`src/rtl/exc_irq_ctrl.sv`:
```
// Exception/interrupt controller for the LEGv8 core: N_IRQ prioritised external
// lines plus an invalid-opcode trap, handshaked with the datapath via Exc/ExcAck.
module exc_irq_ctrl #(
    parameter int N_IRQ     = 4,
    parameter int ESTATUS_W = 4,
    parameter int EDGE_MODE = 1
) (
    input  logic                 clk,
    input  logic                 reset,
    input  logic [N_IRQ-1:0]     ExtIRQ,
    input  logic [N_IRQ-1:0]     IrqEn,
    input  logic                 InvalidOp,
    input  logic                 ERet,
    input  logic                 ExcAck,
    output logic                 Exc,
    output logic [ESTATUS_W-1:0] EStatus,
    output logic [N_IRQ-1:0]     ExtIAck,
    output logic [N_IRQ-1:0]     IrqPending,
    output logic                 InHandler,
    output logic                 DoubleFault
);

    typedef enum logic [1:0] {
        ST_IDLE = 2'd0,
        ST_PEND = 2'd1,
        ST_SERV = 2'd2
    } state_t;

    state_t                 r_state;
    state_t                 w_state_nxt;
    logic [N_IRQ-1:0]       r_pend;
    logic [N_IRQ-1:0]       r_prev;
    logic [N_IRQ-1:0]       r_iack;
    logic [2:0]             r_sel;
    logic                   r_sel_irq;
    logic [ESTATUS_W-1:0]   r_estatus;
    logic                   r_exc;
    logic                   r_inh;
    logic                   r_dfault;

    logic [N_IRQ-1:0]       w_req;
    logic [N_IRQ-1:0]       w_sel_onehot;
    logic [N_IRQ-1:0]       w_clr;
    logic [N_IRQ-1:0]       w_pend_nxt;
    logic [N_IRQ-1:0]       w_iack_nxt;
    logic [2:0]             w_lowest;
    logic [2:0]             w_sel_nxt;
    logic                   w_sel_irq_nxt;
    logic [ESTATUS_W-1:0]   w_estatus_nxt;
    logic                   w_dfault_nxt;

    // Lowest set index wins; returns 0 for an empty vector (caller gates on |v).
    function automatic logic [2:0] f_lowest(input logic [N_IRQ-1:0] v);
        logic [2:0] idx;
        idx = 3'd0;
        for (int k = N_IRQ - 32'sd1; k >= 32'sd0; k--) begin
            if (v[k]) begin
                idx = 3'(k);
            end else begin
                idx = idx;
            end
        end
        return idx;
    endfunction

    assign w_req        = r_pend & IrqEn;
    assign w_lowest     = f_lowest(w_req);
    assign w_sel_onehot = N_IRQ'(1'b1) << r_sel;

    // Next-state, cause selection, acknowledge and pending-vector update.
    always_comb begin
        w_state_nxt   = r_state;
        w_estatus_nxt = r_estatus;
        w_sel_nxt     = r_sel;
        w_sel_irq_nxt = r_sel_irq;
        w_iack_nxt    = '0;
        w_clr         = '0;
        w_dfault_nxt  = r_dfault;
        case (r_state)
            ST_IDLE: begin
                if (InvalidOp) begin
                    w_state_nxt   = ST_PEND;
                    w_estatus_nxt = ESTATUS_W'(4'd1);
                    w_sel_irq_nxt = 1'b0;
                end else if (|w_req) begin
                    w_state_nxt   = ST_PEND;
                    w_sel_nxt     = w_lowest;
                    w_sel_irq_nxt = 1'b1;
                    w_estatus_nxt = ESTATUS_W'(4'd8) + ESTATUS_W'(w_lowest);
                end else begin
                    w_state_nxt   = ST_IDLE;
                end
            end
            ST_PEND: begin
                if (ExcAck) begin
                    w_state_nxt = ST_SERV;
                    if (r_sel_irq) begin
                        w_iack_nxt = w_sel_onehot;
                        w_clr      = w_sel_onehot;
                    end else begin
                        w_iack_nxt = '0;
                    end
                end else begin
                    w_state_nxt = ST_PEND;
                end
            end
            ST_SERV: begin
                if (InvalidOp) begin
                    w_dfault_nxt = 1'b1;
                end else begin
                    w_dfault_nxt = r_dfault;
                end
                if (ERet) begin
                    w_state_nxt   = ST_IDLE;
                    w_estatus_nxt = '0;
                end else begin
                    w_state_nxt   = ST_SERV;
                end
            end
            default: begin
                w_state_nxt   = ST_IDLE;
                w_estatus_nxt = '0;
            end
        endcase
        // A new edge on the line being acknowledged survives the clear.
        if (EDGE_MODE != 32'sd0) begin
            w_pend_nxt = (r_pend & ~w_clr) | (ExtIRQ & ~r_prev);
        end else begin
            w_pend_nxt = ExtIRQ;
        end
    end

    // FSM state register.
    always_ff @(posedge clk or negedge reset) begin
        if (!reset) begin
            r_state <= ST_IDLE;
        end else begin
            r_state <= w_state_nxt;
        end
    end

    // Datapath registers; Exc/InHandler are registered decodes of the next state.
    always_ff @(posedge clk or negedge reset) begin
        if (!reset) begin
            r_pend    <= '0;
            r_prev    <= '0;
            r_iack    <= '0;
            r_sel     <= 3'd0;
            r_sel_irq <= 1'b0;
            r_estatus <= '0;
            r_exc     <= 1'b0;
            r_inh     <= 1'b0;
            r_dfault  <= 1'b0;
        end else begin
            r_pend    <= w_pend_nxt;
            r_prev    <= ExtIRQ;
            r_iack    <= w_iack_nxt;
            r_sel     <= w_sel_nxt;
            r_sel_irq <= w_sel_irq_nxt;
            r_estatus <= w_estatus_nxt;
            r_exc     <= (w_state_nxt == ST_PEND);
            r_inh     <= (w_state_nxt == ST_SERV);
            r_dfault  <= w_dfault_nxt;
        end
    end

    assign Exc         = r_exc;
    assign EStatus     = r_estatus;
    assign ExtIAck     = r_iack;
    assign IrqPending  = r_pend;
    assign InHandler   = r_inh;
    assign DoubleFault = r_dfault;

endmodule

```
`config.mk`:
```
export PLATFORM = ihp-sg13g2
export DESIGN_NAME = exc_irq_ctrl
export DESIGN_NICKNAME = d
export VERILOG_FILES = /design/src/rtl/exc_irq_ctrl.sv
export SDC_FILE = /design/constraint.sdc
export NUM_CORES = 1
export LEC_CHECK = 0
export BUFFER_PORTS_ARGS = -buffer_cell sg13g2_buf_2
export CAP_MARGIN = 40
export CORE_AREA = 20 20 83 86
export DETAILED_ROUTE_END_ITERATION = 12
export DIE_AREA = 0 0 103 106
export GPL_TIMING_DRIVEN = 0
export PLACE_DENSITY_LB_ADDON = 0.1
export SLEW_MARGIN = 10
export SYNTH_ARGS = -nofsm -noshare
export SYNTH_HDL_FRONTEND = slang
export SYNTH_SLANG_ARGS = --single-unit
```
`constraint.sdc`:
```
create_clock -name clk -period 1 [get_ports clk]
set_clock_uncertainty 0.1 [all_clocks]
set_input_delay 0.15 -clock clk [delete_from_list [all_inputs] [get_ports clk]]
set_output_delay 0.15 -clock clk [all_outputs]
set_load 0.02 [all_outputs]
```
==> results.ini, run 1 <==
[status]
status=finished, final reports clean

[clock_tree]
clk_latency_ns=0.20
clk_path_buf_depth=2
cts.sinks=21
cts-buffers-inserted=5
h-tree-depth=2
tritoncts=done
cts.clk_slew.worst_paths_ns=0.06
clockRootBuffer=buf_2

[route]
vias=704
wl_per_cell_um=22.6
ant_nets=0
wl_um=3030
first_pass_iters=4
drc=0
drt-initial-drc-count=18
viasPerCell=5.25

[die]
start_util_pct=41.8
die_h_um=106
dieWidth_um=103
rows=16
die_area_um2=10900
num_tap_cells=0
ios=28
fp.coreArea_um2=3770

[power]
vdd_drop_max_mv=7.30
leakage_uw=0.116
power_density_nw_per_um2=1220

[critical_path]
path_class=register to register
r2r_cells=5
end_kind=register
arrival_ns=0.97
cp_max_fo=7
cp.required_ns=0.99
start_kind=register

[placement]
io_buffers=26
gp_congestion=0.527
place_hpwl_um=2230
placed_area_um2=1850

[timing]
rsz0062_at_grt=yes
hold_viol_final=0
holdWs_ns=0.0546
maxSlewViolCount=0
setup_viol=0
post-route-period-util_pct=97.8
min_period_ns=0.978
drv_fanout=0
fmax_mhz=1020
tightest_slew_ns=0.233
slew-limit-headroom_pct=90.7

[synthesis]
yosys_warnings=1
ys_ff_latch=21
synth_cells=83
synth_area_um2=1580
synth_nets=96
ys_types=18
synth_seq_area_share_pct=65.2
avgSynthCellArea_um2=19.0

[grt]
grt_busiest_layer=Metal2
grt_pass1_wl_um=4800
grt_max_degree=9
grt_pass1_vias=734
use_metal2_pct=11.2
grt_overflow=0
grt_use_metal4_pct=0
grt_usage_pct=4.28
metal3_usage_pct=6.62
antenna_found_initial=0

[hold_path]
hp-class=primary input to register
min_path_cells=2

[run]
max_cap_violations=0

[cells_and_area]
nFillCells=229
area_growth_pct=30.3
design_area_um2=2060
n_antenna_cell=0
drive_gt1_share_pct=28.4
nNetsFinal=146

## critical path, stage by stage, from the launching register on
cell      delay (ns)
dfrbpq_2        0.23
nor2b_2         0.15
nand4_1         0.10
buf_2           0.12
o21ai_1         0.10
o21ai_1         0.07
## timing repair
action | 4_1_cts | 5_1_grt
hold endpoints to repair | 4 | 1
endpoints found under the setup margin | 2 | 10
pin swaps | 1 | 4
setup buffers | 2 | 6
gates resized for setup | 0 | 3
hold buffers | 4 | 1
## metal layers
layer,vias to the layer above,share of wire (%),wire (um)
Metal3,12,43,1320
Metal5,-,0,0
Metal1,395,-,-
Metal4,0,2.0,61
Metal2,297,54,1650
## cell usage after synthesis
master    count  area, um2
nand2_1       6       43.5
tielo         1       7.26
and2_1        5       45.4
nor3_2        1       16.3
o21ai_1      11       99.8
buf_1         1       7.26
dfrbpq_1     21       1030
a22oi_1       3       32.5
inv_1        10       54.4
nand4_1       3       32.7
nand2b_1      3       27.2
nor2b_2       1       12.7
nor3_1        1       9.07
a21oi_1       4       36.3
nor2b_1       2       18.1
nor2_1        4       29.0
a21o_1        5       63.5
and4_1        1       14.5
## final timing paths
check / from / end / slack (ns)
worst max register to register: r_state[0]$_DFF_PN0_ / IrqPending[3]$_DFF_PN0_ / 0.02
worst min register to register: r_prev[1]$_DFF_PN0_ / IrqPending[1]$_DFF_PN0_ / 0.17
worst max-delay path: r_state[0]$_DFF_PN0_ / IrqPending[3]$_DFF_PN0_ / 0.02
min in group asynchronous: reset / EStatus[3]$_DFFE_PN0P_ / 0.13
max in group asynchronous: reset / r_prev[2]$_DFF_PN0_ / 0.37
worst min-delay path: ExcAck / r_state[1]$_DFF_PN0_ / 0.05
## power by group
group,internal (uW),total [uW],switching (uW)
clock network,109,292,183
registers,1440,1570,124
logic,294,655,362
## kinds of logic (layout without fill, tap and decap cells)
kind of cell    after synthesis  after routing  synth area share [%]
flops                        21             21                  65.2
compound gates               23             23                  14.7
buf+inv                      11             62                  3.91
other cells                   1              1                 0.460
simple gates                 27             27                  15.7
## final cells by class
| type | count | area (um2) | area share [%] |
|---|---|---|---|
| Sequential cell | 21 | 1030 | 50.2 |
| Multi-Input combinational cell | 50 | 488 | 23.7 |
| Timing Repair Buffer | 43 | 406 | 19.8 |
| Inverter | 10 | 54.4 | 2.65 |
| Clock buffer | 5 | 45.4 | 2.20 |
| Clock inverter | 3 | 16.3 | 0.794 |
| Buffer | 1 | 7.26 | 0.353 |
| Tie cell | 1 | 7.26 | 0.353 |
## registers in the layout (all words and copies together), names as in the netlist
register / cells
ExtIAck: 4
IrqPending: 4
r_prev: 4
EStatus: 3
r_sel: 2
r_state: 2
DoubleFault: 1
r_sel_irq: 1
## stage by stage
stage | instances | total power [uW] | utilization, % | TNS (ns) | worst slack [ns]
final | 134 | 2510 | 54.5 | 0 | 0.0222
after global routing | 134 | 2650 | 54.5 | -0.199 | -0.0531
after CTS | 127 | 2490 | 52.7 | 0 | 0.000633
after detailed placement | 113 | 2190 | 48.9 | -0.116 | -0.0658
after global placement | 109 | 2170 | 48.1 | -0.0792 | -0.0447
after floorplan | 83 | 1930 | - | 0 | 0.0644
## layout by cell type, fill, tap and decap left out, drive strengths merged
cell	instances
a21o	5
a21oi	4
a22oi	3
and2	5
and4	1
buf	44
dfrbpq	21
dlygate4sd3	5
inv	13
nand2	6
nand2b	3
nand4	3
nor2	4
nor2b	3
nor3	2
o21ai	11
tielo	1
(Power assumes the default switching activity.)
==> inputs of run 2 (changes only) <==
--- a/config.mk
+++ b/config.mk
@@ -7,11 +7,12 @@
 export LEC_CHECK = 0
 export BUFFER_PORTS_ARGS = -buffer_cell sg13g2_buf_2
 export CAP_MARGIN = 40
-export CORE_AREA = 20 20 83 86
+export CORE_AREA = 18 18 81 84
 export DETAILED_ROUTE_END_ITERATION = 12
-export DIE_AREA = 0 0 103 106
+export DIE_AREA = 0 0 99 102
 export GPL_TIMING_DRIVEN = 0
 export PLACE_DENSITY_LB_ADDON = 0.1
+export RECOVER_POWER = 25
 export SLEW_MARGIN = 10
 export SYNTH_ARGS = -nofsm -noshare
 export SYNTH_HDL_FRONTEND = slang
==> run 2 against run 1 <==
Against the previous run:
- count of clock-buffer cells in the layout did not move
- worst setup slack improved by 0.0029 ns
- global-route usage rose by 0.17 points
- sequential power barely moved
- die area fell by 7.5%
- maximum frequency rose by 0.30%
- utilization fell by 3.1 points
- hold slack got worse by 0.029 ns
- non-clock buffer count did not move
- critical path type unchanged
- largest cell class unchanged
==> results.ini, run 2 (synthesis gave the netlist of run 1 again) <==
[route]
wl_um=3060  ; +1.0%
wl_metal2_um=1690  ; +2.2%
viasPerCell=5.51  ; +5.0%
first_pass_iters=4  ; unchanged
drt-initial-drc-count=58  ; +40
wl_metal3_um=1340  ; +2.0%
vias=739  ; +5.0%
drc=0  ; unchanged
metal4_length_um=31  ; -49%
ant_nets=0  ; unchanged
wl_per_cell_um=22.8  ; +1.0%

[critical_path]
arrival_ns=0.97  ; about the same
path_class=register to register
critPathTopFamily=simple AND/OR/NAND/NOR gates
crit_path_max_incr_delay_ns=0.23  ; about the same
path_common_cell=o21ai_1
start_kind=register
slowest_stage=dfrbpq_2
timing.critical_path.buf_inv=0  ; -1
cp.required_ns=1.00  ; about the same
cp_max_fo=6  ; -1
end_kind=register
path_cells=nor2b_2, nand4_1, o21ai_1, o21ai_1

[timing]
drv_fanout=0  ; unchanged
tightest_slew_ns=0.237  ; +0.00398 ns
finalSetupTns_ns=0  ; unchanged
hold_viol_final=0  ; unchanged
slew-limit-headroom_pct=90.5  ; -0.16 points
maxSlewViolCount=0  ; unchanged
setup_viol=0  ; unchanged
post-route-period-util_pct=97.5  ; -0.29 points
min_period_ns=0.975  ; -0.00295 ns
rsz0062_at_grt=yes
fmax_mhz=1030  ; +0.30%

[cells_and_area]
n_antenna_cell=0  ; unchanged
layout.cells.most_common_list=31 x buf_2, 18 x dfrbpq_1, 14 x buf_1
nNetsFinal=146  ; unchanged
design_area_um2=2060  ; +0.18%
final_common_cell=buf_2
drive_gt1_share_pct=30.6  ; +2.2 points
area_growth_pct=30.6

[die]
die_h_um=102  ; -3.8%
fp.coreArea_um2=4010  ; +6.2%
start_util_pct=39.4  ; -2.5 points
die_area_um2=10100  ; -7.5%
num_tap_cells=0  ; unchanged
rows=17  ; +1
ios=28  ; unchanged
dieWidth_um=99  ; -3.9%

[power]
power_density_nw_per_um2=1240  ; +1.5%
leakage_uw=0.131  ; +13%
vdd_drop_max_mv=7.32  ; +0.37%

[grt]
grt_pass1_vias=768  ; +4.6%
grt_usage_pct=4.44  ; +0.17 points
grt_overflow=0  ; unchanged
antenna_found_initial=0  ; unchanged
grt_max_degree=9  ; unchanged
grt_pass1_wl_um=4640  ; -3.3%

[clock_tree]
h-tree-depth=2  ; unchanged
cts.sinks=21  ; unchanged
cts.clk_slew.worst_paths_ns=0.07  ; about the same
cts-buffers-inserted=5  ; unchanged
tritoncts=done
clk_latency_ns=0.20  ; about the same
clockRootBuffer=buf_2
clk_path_buf_depth=2  ; unchanged

[placement]
placed_area_um2=1850  ; unchanged
io_buffers=26  ; unchanged
gp_congestion=0.462  ; -12%
place_hpwl_um=2230  ; +0.22%

[status]
status=finished, final reports clean

[run]
max_cap_violations=0  ; unchanged

[hold_path]
hp-class=primary input to register

==> run 2: final timing paths <==
path / slack (ns) / from / end / cells past startpoint
min in group asynchronous: 0.16 / reset / r_prev[0]$_DFF_PN0_ / 2
hold reg to reg: 0.17 / r_prev[3]$_DFF_PN0_ / IrqPending[3]$_DFF_PN0_ / 1
max in group asynchronous: 0.34 / reset / ExtIAck[0]$_DFF_PN0_ / 3
hold / removal: 0.03 / InvalidOp / r_sel_irq$_DFFE_PN0P_ / 2
setup / recovery: 0.03 / r_state[0]$_DFF_PN0_ / IrqPending[3]$_DFF_PN0_ / 4
setup reg to reg: 0.03 / r_state[0]$_DFF_PN0_ / IrqPending[3]$_DFF_PN0_ / 4
==> run 2: worst reg2reg max path: cells and delay by family, from the launching register on <==
kind / cells / stage delay, ns
compound gates: 2 / 0.21
simple gates: 2 / 0.33
flops: 1 / 0.23
==> run 2: cell type report <==
| type | count | area, um2 |
|---|---|---|
| Sequential cell | 21 | 1030 |
| Multi-Input combinational cell | 50 | 501 |
| Tie cell | 1 | 7.26 |
| Timing Repair Buffer | 43 | 396 |
| Buffer | 1 | 7.26 |
| Inverter | 10 | 54.4 |
| Fill cell | 243 | 1950 |
| Clock buffer | 5 | 45.4 |
| Clock inverter | 3 | 16.3 |
==> run 2: per-stage QoR <==
stage | cells | setup WS [ns] | hold slack [ns] | power (uW) | util [%]
after global routing | 134 | -0.0534 | 0.0260 | 2690 | 51.4
after CTS | 126 | 0.0109 | 0.0240 | 2480 | 49.5
after global placement | 109 | -0.0261 | 0.146 | 2170 | 45.3
after floorplan | 83 | 0.0644 | 0.0822 | 1930 | -
after detailed placement | 113 | -0.0289 | 0.148 | 2180 | 46.0
final | 134 | 0.0251 | 0.0253 | 2550 | 51.4
==> run 2: what timing repair did <==
| action | 4_1_cts | 5_1_grt |
|---|---|---|
| hold buffers | 4 | 0 |
| hold endpoints to repair | 4 | 0 |
| resized for setup | 1 | 7 |
| setup buffers | 1 | 8 |
| setup endpoints to repair | 4 | 12 |
| pin swaps | 1 | 9 |
==> run 2: power breakdown <==
part	internal, uW	switching, uW
clock	109	188
sequential	1440	119
combinational	315	382
==> run 2: layer usage <==
metal	vias up	global-route usage [%]	part of all wire [%]
Metal3	6	7.43	44
Metal1	393	-	-
Metal5	-	0	0
Metal4	0	0	1.0
Metal2	340	10.6	55
